<file path="config.mk">
export PLATFORM = asap7
export DESIGN_NAME = dmac
export DESIGN_NICKNAME = d
export VERILOG_FILES = /design/src/rtl/dmac_pkg.sv /design/src/rtl/dmac_regfile.sv /design/src/rtl/dmac.sv
export SDC_FILE = /design/constraint.sdc
export NUM_CORES = 1
export LEC_CHECK = 0
export BUFFER_PORTS_ARGS = -buffer_cell BUFx2_ASAP7_75t_R
export CAP_MARGIN = 20
export CORE_MARGIN = 1.2
export CORE_UTILIZATION = 61
export CORNER = BC
export CTS_CLUSTER_DIAMETER = 40
export DETAILED_ROUTE_END_ITERATION = 6
export PLACE_DENSITY = 0.91
export SYNTH_ARGS = -nofsm -noshare
export SYNTH_HDL_FRONTEND = slang
export SYNTH_HIERARCHICAL = 1
export SYNTH_MINIMUM_KEEP_SIZE = 0
export SYNTH_SLANG_ARGS = --single-unit
export TNS_END_PERCENT = 30
</file>
<file path="constraint.sdc">
# times in ps, capacitances in fF
create_clock -name CLK -period 391 [get_ports CLK]
set_input_delay 78.2 -clock CLK [delete_from_list [all_inputs] [get_ports CLK]]
set_output_delay 78.2 -clock CLK [all_outputs]
set_load 10 [all_outputs]
</file>
<file path="src/rtl/dmac_pkg.sv">
// Shared types and constants for the single-channel DMA controller.
// Holds the FSM state encoding, register-select codes and MODE bit positions.
package dmac_pkg;

  typedef enum logic [2:0] {
    S_IDLE   = 3'd0,
    S_REQ    = 3'd1,
    S_XFER   = 3'd2,
    S_MREAD  = 3'd3,
    S_MWRITE = 3'd4,
    S_DONE   = 3'd5
  } state_t;

  localparam logic [1:0] REG_SRC  = 2'b00;
  localparam logic [1:0] REG_CNT  = 2'b01;
  localparam logic [1:0] REG_DST  = 2'b10;
  localparam logic [1:0] REG_MODE = 2'b11;

  localparam int MODE_DIR    = 0;
  localparam int MODE_SINGLE = 1;
  localparam int MODE_M2M    = 2;
  localparam int MODE_DEC    = 3;

  // Addresses wrap naturally modulo 2^16 in both directions.
  function automatic logic [15:0] step_addr(input logic [15:0] a, input logic dec);
    return dec ? (a - 16'd1) : (a + 16'd1);
  endfunction

endpackage

</file>
<file path="src/rtl/dmac_regfile.sv">
// Programmable registers of the DMA channel: SRC, CNT, DST and MODE,
// with write decode and the address step / count decrement datapath.
module dmac_regfile
  import dmac_pkg::*;
(
  input  logic        clk,
  input  logic        rst_n,
  input  logic        we,
  input  logic [1:0]  sel,
  input  logic [15:0] wdata,
  input  logic        step_src,
  input  logic        step_dst,
  input  logic        dec_cnt,
  output logic [15:0] src,
  output logic [15:0] cnt,
  output logic [15:0] dst,
  output logic [3:0]  mode,
  output logic [15:0] src_nxt
);

  // Reserved MODE bits have no readback path, so only the decoded bits are kept.
  always_ff @(posedge clk or negedge rst_n) begin
    if (!rst_n) begin
      src  <= 16'h0000;
      cnt  <= 16'h0000;
      dst  <= 16'h0000;
      mode <= 4'h0;
    end else begin
      if (we) begin
        unique case (sel)
          REG_SRC:  src  <= wdata;
          REG_CNT:  cnt  <= wdata;
          REG_DST:  dst  <= wdata;
          REG_MODE: mode <= wdata[3:0];
          default:  ;
        endcase
      end
      if (step_src) src <= step_addr(src, mode[MODE_DEC]);
      if (step_dst) dst <= step_addr(dst, mode[MODE_DEC]);
      if (dec_cnt && (cnt != 16'h0000)) cnt <= cnt - 16'd1;
    end
  end

  // Value SRC will hold after this edge; lets the FSM register the next address.
  assign src_nxt = step_src ? step_addr(src, mode[MODE_DEC]) : src;

endmodule

</file>
<file path="src/rtl/dmac.sv">
// Single-channel DMA controller: bus hold/grant handshake, fly-by and
// memory-to-memory transfers, Moore outputs registered from the next state.
module dmac
  import dmac_pkg::*;
(
  input  logic        CLK,
  input  logic        RST,
  input  logic        DREQ,
  input  logic        HLDA,
  input  logic        BG,
  input  logic        RDY,
  input  logic        REGW,
  input  logic [1:0]  REGSEL,
  input  logic [15:0] Setup,
  input  logic [7:0]  Data_in,
  output logic        HLD,
  output logic        DACK,
  output logic        MEMR,
  output logic        MEMW,
  output logic        IOR,
  output logic        IOW,
  output logic        EOP,
  output logic [15:0] Addrbus,
  output logic [7:0]  Data_out,
  output state_t      state_dbg
);

  state_t      state, nxt;
  logic        grant, step_src, step_dst, dec_cnt, latch, dir;
  logic [15:0] src, cnt, dst, src_nxt;
  logic [3:0]  mode;
  logic [7:0]  buffer;

  assign grant     = HLDA | BG;
  assign dir       = mode[MODE_DIR];
  assign state_dbg = state;

  dmac_regfile u_regfile (
    .clk      (CLK),
    .rst_n    (RST),
    .we       (REGW && (state == S_IDLE)),
    .sel      (REGSEL),
    .wdata    (Setup),
    .step_src (step_src),
    .step_dst (step_dst),
    .dec_cnt  (dec_cnt),
    .src      (src),
    .cnt      (cnt),
    .dst      (dst),
    .mode     (mode),
    .src_nxt  (src_nxt)
  );

  // Losing DREQ releases the bus entirely; losing only the grant re-arbitrates.
  always_comb begin
    nxt      = state;
    step_src = 1'b0;
    step_dst = 1'b0;
    dec_cnt  = 1'b0;
    latch    = 1'b0;
    unique case (state)
      S_IDLE: if (DREQ) nxt = (cnt != 16'h0000) ? S_REQ : S_DONE;
      S_REQ: begin
        if (!DREQ)      nxt = S_IDLE;
        else if (grant) nxt = mode[MODE_M2M] ? S_MREAD : S_XFER;
      end
      S_XFER, S_MREAD, S_MWRITE: begin
        if (!DREQ)       nxt = S_IDLE;
        else if (!grant) nxt = S_REQ;
        else if (RDY) begin
          if (state == S_MREAD) begin
            latch = 1'b1;
            nxt   = S_MWRITE;
          end else begin
            step_src = 1'b1;
            step_dst = (state == S_MWRITE);
            dec_cnt  = 1'b1;
            if (cnt == 16'd1)          nxt = S_DONE;
            else if (mode[MODE_SINGLE]) nxt = S_IDLE;
            else                        nxt = (state == S_MWRITE) ? S_MREAD : S_XFER;
          end
        end
      end
      S_DONE:  nxt = S_IDLE;
      default: nxt = S_IDLE;
    endcase
  end

  always_ff @(posedge CLK or negedge RST) begin
    if (!RST) begin
      state    <= S_IDLE;
      buffer   <= 8'h00;
      HLD      <= 1'b0;
      DACK     <= 1'b0;
      MEMR     <= 1'b0;
      MEMW     <= 1'b0;
      IOR      <= 1'b0;
      IOW      <= 1'b0;
      EOP      <= 1'b0;
      Addrbus  <= 16'h0000;
      Data_out <= 8'h00;
    end else begin
      state <= nxt;
      if (latch) buffer <= Data_in;
      HLD  <= (nxt == S_REQ) || (nxt == S_XFER) || (nxt == S_MREAD) || (nxt == S_MWRITE);
      DACK <= (nxt == S_XFER);
      MEMR <= ((nxt == S_XFER) && !dir) || (nxt == S_MREAD);
      MEMW <= ((nxt == S_XFER) && dir) || (nxt == S_MWRITE);
      IOR  <= (nxt == S_XFER) && dir;
      IOW  <= (nxt == S_XFER) && !dir;
      EOP  <= (nxt == S_DONE);
      if ((nxt == S_XFER) || (nxt == S_MREAD)) Addrbus <= src_nxt;
      else if (nxt == S_MWRITE)                Addrbus <= dst;
      else                                     Addrbus <= 16'h0000;
      Data_out <= (nxt == S_MWRITE) ? (latch ? Data_in : buffer) : 8'h00;
    end
  end

endmodule

</file>
==> results by group, run 1 <==
Timing
  – Setup TNS: 0 ps
  – Final setup vio count: 0
  – Worst Max-Slew Pin Slew: 165 ps
  – Fin crit share: a little over 80%
  – Fin. max-slew vios: 0
  – RSZ-0062 raised after global routing: false
  – Crit path time final: roughly 320 ps
  – Skew final: around 4.0 ps
  – Rel. slew slack: between 40% and 50%
  – Max Freq: between 3000 and 4000 MHz
  – Hold Vio Cnt, Final: 0

Pwr
  – Total power: 1.94 mW
  – Clock Power Share: between 10 and 15%
  – Power per cell area: between 15,000 and 20,000 nW/µm²
  – Sw Ratio: a little under half
  – Leakage: around 55 nW
  – Internal power: around 1.1 mW
  – Sequential share of power: 36.5%
  – Switch Pwr: 0.884 mW
  – Combinational Power Share: between 50% and 60%
  – Peak VDD IR: between 5000 and 6000 µV

Worst setup path
  – RR Startpoint: state_dbg[2]
  – CP Launch Type: flop
  – Kind of cell adding the most delay to the critical path: compound AO/OA/AOI/OAI gates
  – Slowest library cell on the worst path: DFFASRHQNx1
  – CP Cell Sequence: INVx3 > OA31x2 > AND4x1 > INVx1 > AOI21x1 > NOR2x1 > AO21x1 > AO222x2
  – Worst-path maximum fanout: 11
  – Crit path capture type: flop
  – CP required: between 400 and 500 ps
  – Crit path DAT: about 370 ps
  – Crit path buf inv count: 2
  – Largest stage delay on the critical path: 71 ps
  – Reg2Reg Depth: 8
  – Flop2flop setup slack: roughly 68 ps
  – Crit Reg-Reg Endpoint: u_regfile/cnt[6]
  – Critical path type: reg2reg

Logic synthesis
  – Synth Area per Inst: approximately 0.13 µm²
  – Mapped Cells: around 750
  – Ys Warns: 33
  – Post-Syn Area: 98.8 µm²

Placed design
  – Detailed placement HPWL: approximately 1600 µm
  – RePlAce Congestion: 0.588
  – PortBufs: 66

Global route
  – Largest net degree at the start of global routing: 49
  – Number of global-route vias before repair: between 6,000 and 7,000
  – First-pass GRT wire length: 3320 µm
  – Overall Global Routing Usage: between 10% and 20%
  – GR Overflow Total: 0

Clock network
  – CTS max path bufs: 2
  – Post-CTS Setup Repair Bufs: 0
  – Resize count post-CTS: 0
  – CTS Sinks: 94
  – Worst-skew pair later-pin latency: 51 ps
  – Hold-fix buffer count after cts: 0
  – H-tree levels: 3
  – CTS Root Cell: BUFx4
  – CTS Buf Count: 9
  – Clock Pin Slew Worst Setup and Hold Paths: between 20 and 25 ps
  – TritonCTS clock tree: done

Floorplan
  – Chip width: approximately 15 µm
  – Starting Density: between 60% and 70%
  – FP Rows: 46
  – # IOs: 67
  – Die area: approximately 230 µm²
  – CORE AREA: between 150 and 200 µm²
  – Die Span Y: about 15 µm

Job
  – Total of max-cap violations: 0

Worst hold path
  – Min-Delay Endpoint: buffer[3]
  – HP Start: Data_in[3]
  – Min-delay worst type: in2reg
  – Hold Path Depth: 2

Final layout
  – Filler cell count: a little over 800
  – Share of layout cells above drive strength 1: around 27%
  – Nets: 900
  – Most frequent cells in the layout: INVx1, DFFASRHQNx1, TIEHIx1, BUFx2, AO21x1
  – Commonest non-fill, non-tap cell in the layout: INVx1
  – Antenna diode count: 0
  – Synthesis-to-layout area growth: 9.31%

Routing
  – Wirelength per Cell: between 2 and 2.5 µm
  – DRC: 0
  – DRT Pass-1 Iters: 5
  – Final wirelength: about 2100 µm
  – Post-route ant nets: 0
  – Vias per cell: approximately 8.0
  – Iter 0 DRT Violations: ~330
  – Via Count: roughly 7,700

Run status
  – Status: completed
[flip-flops by register name, indices dropped and copies added, names as in the netlist]
signal	flops
u_regfile/mode	4
IOW	1
EOP	1
HLD	1
Data_out	8
MEMW	1
buffer	8
state_dbg	3
IOR	1
DACK	1
u_regfile/dst	16
Addrbus	16
MEMR	1
u_regfile/cnt	16
u_regfile/src	16
[routing by layer]
metal | wire [µm] | GRT usage [%] | vias up
M1 | - | - | 2801
M2 | 684 | 25.2 | 4162
M3 | 1090 | 23.4 | 669
M4 | 277 | 2.76 | 81
M5 | 73 | 3.18 | 0
M6 | 0 | 0 | 0
M7 | 0 | 0 | -
[per-stage QoR]
step                      std cells  setup WS [ps]  utilization, %  hold slack, ps  area (µm²)
after floorplan                 841           71.7               -            44.4         103
after global placement          946           66.5            67.6            45.1         106
after detailed placement        946           60.7            67.6            45.4         106
after CTS                       962           73.2            68.8            39.7         108
after global routing            962           56.4            68.8            38.1         108
final                           962           68.1            68.8            41.4         108
[how the worst max path moves through the flow]
stage,start,end,cells after the start
finish,state_dbg[2],u_regfile/cnt[6],8
global route,state_dbg[2],u_regfile/cnt[2],7
CTS,state_dbg[2],u_regfile/cnt[2],7
detailed placement,RDY,u_regfile/cnt[2],8
global placement,RDY,u_regfile/cnt[2],8
floorplan,u_regfile/mode[3],Addrbus[12],11
[power by group through the flow]
stage               clock (mW)  sequential (mW)  combinational, mW
floorplan                    0            0.576               1.07
global placement             0            0.710              0.984
detailed placement           0            0.715              0.995
CTS                      0.220            0.704              0.998
global route             0.231            0.719               1.04
finish                   0.222            0.709               1.01
[final cells by class]
| type | instances | area [µm²] | area share [%] |
|---|---|---|---|
| Inverter | 110 | 4.94 | 4.58 |
| Timing Repair Buffer | 75 | 5.66 | 5.24 |
| Clock buffer | 11 | 1.22 | 1.13 |
| Tie cell | 94 | 4.11 | 3.81 |
| Tap cell | 92 | 2.68 | 2.48 |
| Sequential cell | 94 | 35.6 | 33.0 |
| Multi-Input combinational cell | 481 | 53.0 | 49.1 |
| Clock inverter | 5 | 0.700 | 0.648 |
Power figures use the tool's default switching activity.
==> inputs of run 2 (changes only) <==
Settings changed: CORE_UTILIZATION 61 to 55, PLACE_DENSITY 0.91 to 0.87.
Clock period 391 ps to 260 ps, I/O delays scaled along.
==> run 2 against run 1 <==
  * Fmax up 28%
  * Clock power up 44%
  * Wire length up 5.2%
  * Clock skew down 0.25 ps
  * Highest routed layer unchanged
  * First-iteration DRC count up 10%
  * Design area up 5.1%
  * Critical path depth unchanged
  * Setup slack worse by 61 ps
  * Sequential power up 37%
==> results by group, run 2 (synthesized netlist as in run 1, its figures left out) <==
Placed design
  – Detailed placement HPWL: 1720 µm (+9.4%)
  – DP Worst Slack: 9.35 ps (-51.4 ps)
  – PortBufs: 66 (unchanged)
  – Placed cell count: 1,003 (+6.0%)
  – RePlAce Congestion: 0.580 (-1.4%)

Final layout
  – Most frequent cells in the layout: INVx1, DFFASRHQNx1, TIEHIx1, BUFx2, AO21x1
  – Register Area: 35.6 µm² (unchanged)
  – Nets: 952 (+5.8%)
  – Multi-input logic area: 53.1 µm² (+0.22%)
  – Final Non-Filler Cells: 1,020 (+6.0%)
  – Filler cell count: 891 (+10%)
  – Commonest non-fill, non-tap cell in the layout: INVx1
  – Antenna diode count: 0 (unchanged)
  – Synthesis-to-layout area growth: 14.9%
  – Share of layout cells above drive strength 1: 32.2% (+5.2 points)

Floorplan
  – Chip width: 15.8 µm (+4.5%)
  – CORE AREA: 176 µm² (+12%)
  – Die area: 250 µm² (+9.1%)
  – FP Rows: 49 (+6.5%)
  – Die Span Y: 15.8 µm (+4.5%)
  – # IOs: 67 (unchanged)
  – Starting Density: 56.0% (-7.0 points)

Routing
  – Post-route ant nets: 0 (unchanged)
  – Routed wl M4: 279 µm (+0.72%)
  – Final wirelength: 2240 µm (+5.2%)
  – Wl on M2: 721 µm (+5.4%)
  – Iter 0 DRT Violations: 362 (+10%)
  – Routed wl M3: 1160 µm (+6.5%)
  – Vias per cell: 7.77 (-3.0%)
  – Via Count: 7,929 (+2.8%)
  – DRT Pass-1 Iters: 4 (-1)
  – DR top layer: M5
  – DRC: 0 (unchanged)
  – Wirelength per Cell: 2.20 µm (-0.81%)

Pwr
  – Internal power: 1.70 mW (+61%)
  – Power per cell area: 27,100 nW/µm² (+51%)
  – Sw Ratio: 44.7% (-0.80 points)
  – Sequential share of power: 31.4% (-5.1 points)
  – Switch Pwr: 1.38 mW (+56%)
  – Leakage: 61.3 nW (+11%)
  – Clock Power Share: 10.3% (-1.1 points)
  – Combinational Power Share: 58.3% (+6.3 points)
  – Peak VDD IR: 6150 µV (+23%)

Worst setup path
  – Critical path type: reg2reg
  – Crit path DAT: 291 ps (-78 ps)
  – CP Launch Type: flop
  – Reg2Reg Depth: 8 (unchanged)
  – Critical Path Stages: 8 (unchanged)
  – CP required: 298 ps (-139 ps)
  – Crit path capture type: flop
  – CP Cell Sequence: INVx4 > OA31x2 > AND4x2 > BUFx6f > AND5x1 > AO21x1 > XNOR2x2 > AO32x1
  – Worst-path maximum fanout: 17 (+6)
  – Crit path buf inv count: 2 (unchanged)
  – Slowest library cell on the worst path: DFFASRHQNx1
  – Kind of cell adding the most delay to the critical path: simple AND/OR/NAND/NOR gates
  – Largest stage delay on the critical path: 60 ps (-11 ps)

Clock network
  – H-tree levels: 3 (unchanged)
  – CTS max path bufs: 2 (unchanged)
  – Hold-fix buffer count after cts: 0 (unchanged)
  – CTS Sinks: 94 (unchanged)
  – TritonCTS clock tree: done
  – CTS Root Cell: BUFx4
  – Worst-skew pair later-pin latency: 51 ps (about the same)
  – CTS Buf Count: 9 (unchanged)
  – Clock Pin Slew Worst Setup and Hold Paths: 23 ps (+2 ps)

Timing
  – Hold slack: 7.86 ps (-33.5 ps)
  – Crit path time final: 253 ps (-70.1 ps)
  – Hold Vio Cnt, Final: 0 (unchanged)
  – Rel. slew slack: 72.4% (+24 points)
  – Final setup vio count: 0 (unchanged)
  – Fin crit share: 97.2% (+15 points)
  – Worst Max-Slew Pin Slew: 88.5 ps (-76.8 ps)
  – Worst setup margin: 7.23 ps (-60.9 ps)
  – RSZ-0062 raised after global routing: false
  – Max Freq: 3960 MHz (+28%)
  – Skew final: 3.76 ps (-0.254 ps)
  – Fin. max-slew vios: 0 (unchanged)

Job
  – Total of max-cap violations: 0 (unchanged)

Global route
  – Overall Global Routing Usage: 11.0% (-0.24 points)
  – First-pass GRT wire length: 3530 µm (+6.2%)
  – Largest net degree at the start of global routing: 51 (+4.1%)
  – Number of global-route vias before repair: 7,109 (+5.6%)
  – GR Overflow Total: 0 (unchanged)

Run status
  – Status: completed

Worst hold path
  – Min-delay worst type: in2async
==> run 2: stage by stage <==
stage | area, µm² | setup TNS (ps) | utilization [%] | power, mW
floorplan | 103 | -63.3 | - | 2.49
global placement | 111 | 0 | 63.1 | 2.73
detailed placement | 111 | 0 | 63.1 | 2.75
CTS | 113 | 0 | 64.3 | 3.06
global route | 114 | 0 | 64.3 | 3.17
finish | 114 | 0 | 64.3 | 3.08
==> run 2: layout make-up <==
type	count	share of cell area (%)
timing repair buffer	127	9.50
clock buffer	9	0.809
sequential	94	31.4
inverter	110	4.39
tap	98	2.52
tie	94	3.62
multi-input combinational	481	46.8
clock inverter	7	0.963
==> run 2: worst reg2reg max path: stages, from the launching register on <==
cell and delay (ps):
DFFASRHQNx1 60, INVx4 11, OA31x2 25, AND4x2 32, BUFx6f 20, AND5x1 36
AO21x1 18, XNOR2x2 22, AO32x1 18
==> run 2: power groups by stage <==
| stage | sequential (mW) | combinational [mW] | clock, mW |
|---|---|---|---|
| 3_3_place_gp | 0.973 | 1.76 | 0 |
| 2_1_floorplan | 0.866 | 1.62 | 0 |
| 6_report | 0.968 | 1.80 | 0.319 |
| 5_1_grt | 0.981 | 1.85 | 0.335 |
| 3_5_place_dp | 0.977 | 1.77 | 0 |
| 4_1_cts | 0.963 | 1.78 | 0.316 |
==> run 2: per-layer routing <==
layer  vias to the layer above  track usage (%)
M1                        2905                -
M2                        4258             24.5
M3                         688             23.4
M4                          78             2.74
M5                           0             2.82
M6                           0                0
M7                           -                0
==> run 2: what timing repair did <==
action                                  CTS  global route
resized for setup                         0             2
setup buffers                             0             1
endpoints found under the setup margin    0             7
==> run 2: worst paths after layout <==
path / start / endpoint / slack (ps)
worst max-delay path: state_dbg[2] / Addrbus[15] / 7
worst min-delay path: RST / Addrbus[5] / 8
worst max register to register: state_dbg[2] / Addrbus[15] / 7
worst min register to register: buffer[0] / buffer[0] / 46
max in group asynchronous: RST / u_regfile/cnt[15] / 182
min in group CLK: Data_in[4] / buffer[4] / 13
==> inputs of run 3 (changes only) <==
Settings changed: ABC_AREA set to 1, CORE_UTILIZATION 55 to 56, PLACE_DENSITY 0.87 to 0.88.
==> run 3 against run 2 <==
  * Clock skew is 1.1 ps higher
  * Cell count is 17% higher
  * Largest cell class unchanged
  * Synthesized area is 15% higher
  * Fmax is 0.10% lower
  * Via count is 1.0% higher
  * Worst hold slack better by 4.9 ps
==> results by group, run 3 <==
Final layout
  – Share of layout cells above drive strength 1: 26.1% (-6.1 points)
  – Commonest non-fill, non-tap cell in the layout: INVx1
  – Final Instance Area: 128 µm² (+13%)
  – Final Non-Filler Cells: 1,197 (+17%)
  – Fin util: 64.4% (+0.084 points)
  – Nets: 1,123 (+18%)
  – Most frequent cells in the layout: INVx1, DFFASRHQNx1, TIEHIx1, OAI21x1
  – Synthesis-to-layout area growth: 12.8%
  – Antenna diode count: 0 (unchanged)

Logic synthesis
  – Mapped Cells: 917 (+22%)
  – Synth Area per Inst: 0.124 µm² (-6.2%)
  – Ys Warns: 33 (unchanged)
  – Post-Syn Area: 113 µm² (+15%)

Worst setup path
  – Critical path type: reg2reg
  – CP required: 306 ps (+8 ps)
  – Flop2flop setup slack: 7 ps (about the same)
  – CP Launch Type: flop
  – Largest stage delay on the critical path: 48 ps (-13 ps)
  – Crit path buf inv count: 1 (-1)
  – Kind of cell adding the most delay to the critical path: simple AND/OR/NAND/NOR gates
  – Worst-path maximum fanout: 17 (unchanged)
  – Crit path capture type: flop
  – Worst path most repeated cell: NOR2x1
  – Crit path DAT: 299 ps (+8 ps)
  – Slowest library cell on the worst path: DFFASRHQNx1
  – CP Cell Sequence: BUFx6f > XOR2x2 > NAND2x1 > NOR2x1 > NAND2x1 > NOR2x1 > NOR2x1 > NOR2x1 > OAI21x1 > OAI21x1 > NAND3x1 > OAI21x1

Routing
  – DRC: 0 (unchanged)
  – Iter 0 DRT Violations: 158 (-56%)
  – Routed wl M3: 1150 µm (-1.4%)
  – Post-route ant nets: 0 (unchanged)
  – Via Count: 8,010 (+1.0%)
  – DRT Pass-1 Iters: 4 (unchanged)
  – Wirelength per Cell: 1.84 µm (-16%)
  – Wl on M2: 740 µm (+2.6%)
  – Final wirelength: 2200 µm (-1.8%)
  – Routed wl M4: 250 µm (-10%)
  – Vias per cell: 6.69 (-14%)

Worst hold path
  – Min-delay worst type: in2reg

Clock network
  – CTS Root Cell: BUFx4
  – CTS max path bufs: 2 (unchanged)
  – H-tree levels: 3 (unchanged)
  – CTS Sinks: 94 (unchanged)
  – Hold-fix buffer count after cts: 0 (unchanged)
  – Worst-skew pair later-pin latency: 52 ps (about the same)
  – CTS Buf Count: 9 (unchanged)
  – Clock Pin Slew Worst Setup and Hold Paths: 23 ps (about the same)
  – TritonCTS clock tree: done

Floorplan
  – Starting Density: 57.1% (+1.1 points)
  – CORE AREA: 199 µm² (+13%)
  – # IOs: 67 (unchanged)
  – FP Rows: 52 (+6.1%)
  – Chip width: 16.6 µm (+5.3%)
  – Die area: 277 µm² (+11%)
  – Die Span Y: 16.6 µm (+5.3%)

Timing
  – Fin. max-slew vios: 0 (unchanged)
  – Skew final: 4.90 ps (+1.14 ps)
  – Max Freq: 3950 MHz (-0.10%)
  – Rel. slew slack: 60.4% (-12 points)
  – Hold Vio Cnt, Final: 0 (unchanged)
  – Final setup vio count: 0 (unchanged)
  – RSZ-0062 raised after global routing: true
  – Fin crit share: 97.3% (+0.10 points)
  – Crit path time final: 253 ps (+0.265 ps)
  – Worst Max-Slew Pin Slew: 127 ps (+38.1 ps)
  – Setup TNS: 0 ps (unchanged)

Pwr
  – Power per cell area: 26,800 nW/µm² (-1.1%)
  – Peak VDD IR: 7170 µV (+17%)
  – Leakage: 70.6 nW (+15%)

Global route
  – GR Overflow Total: 0 (unchanged)
  – Largest net degree at the start of global routing: 37 (-27%)
  – First-pass GRT wire length: 3560 µm (+0.82%)
  – Number of global-route vias before repair: 7,388 (+3.9%)
  – Overall Global Routing Usage: 9.79% (-1.2 points)

Job
  – Total of max-cap violations: 0 (unchanged)

Placed design
  – Placed inst area: 126 µm² (+13%)
  – PortBufs: 66 (unchanged)
  – RePlAce Congestion: 0.613 (+5.8%)
  – Detailed placement HPWL: 1800 µm (+4.9%)
  – Placed cell count: 1,180 (+18%)

Run status
  – Status: completed
[run 3: final cells by class]
cell class	count	area [µm²]
clock buffer	10	1.09
clock inverter	6	0.831
fill	974	70.7
inverter	189	8.38
multi-input combinational	599	66.4
sequential	94	35.6
tap	104	3.03
tie	94	4.11
timing repair buffer	101	8.46
[run 3: final timing paths]
path                                          to              start  cells after the start
worst max register to register       Addrbus[13]  u_regfile/mode[3]                     12
worst max-delay path                 Addrbus[13]  u_regfile/mode[3]                     12
worst min-delay path                   buffer[6]         Data_in[6]                      2
max in group asynchronous             Addrbus[3]                RST                      2
min in group asynchronous              buffer[5]                RST                      1
worst min register to register  u_regfile/cnt[7]   u_regfile/cnt[7]                      1
[run 3: where the power goes]
part / leakage (nW) / switching, mW / internal (mW)
logic: 58.7 / 1.30 / 0.971
registers: 10.6 / 0.158 / 0.676
clock network: 1.33 / 0.211 / 0.120
[run 3: layer usage]
| layer | vias to the layer above | track usage, % | part of all wire [%] |
|---|---|---|---|
| M7 | - | 0 | 0 |
| M6 | 0 | 0 | 0 |
| M5 | 0 | 2.06 | 2.7 |
| M4 | 63 | 2.21 | 11 |
| M3 | 504 | 21.0 | 52 |
| M2 | 4318 | 22.2 | 34 |
| M1 | 3125 | - | - |
[run 3: through the flow]
stage / hold WS (ps) / power, mW / setup slack [ps]
2_1_floorplan: 35.1 / 2.87 / 0.606
3_3_place_gp: 37.8 / 3.07 / 16.9
3_5_place_dp: 38.5 / 3.10 / 13.6
4_1_cts: 11.6 / 3.42 / 7.55
5_1_grt: 9.68 / 3.55 / -0.376
6_report: 12.7 / 3.44 / 6.96
[run 3: worst register-to-register path: stages, from the launching register on]
cell and delay [ps]:
DFFASRHQNx1 48, BUFx6f 22, XOR2x2 40, NAND2x1 18
NOR2x1 14, NAND2x1 13, NOR2x1 15, NOR2x1 12
NOR2x1 9, OAI21x1 16, OAI21x1 14, NAND3x1 15
OAI21x1 11
[run 3: timing repair]
item                                   CTS  global route
setup endpoints to repair                0             7
gates resized for setup                  0             1
endpoints found under the hold margin    0             0
setup buffers                            0             1
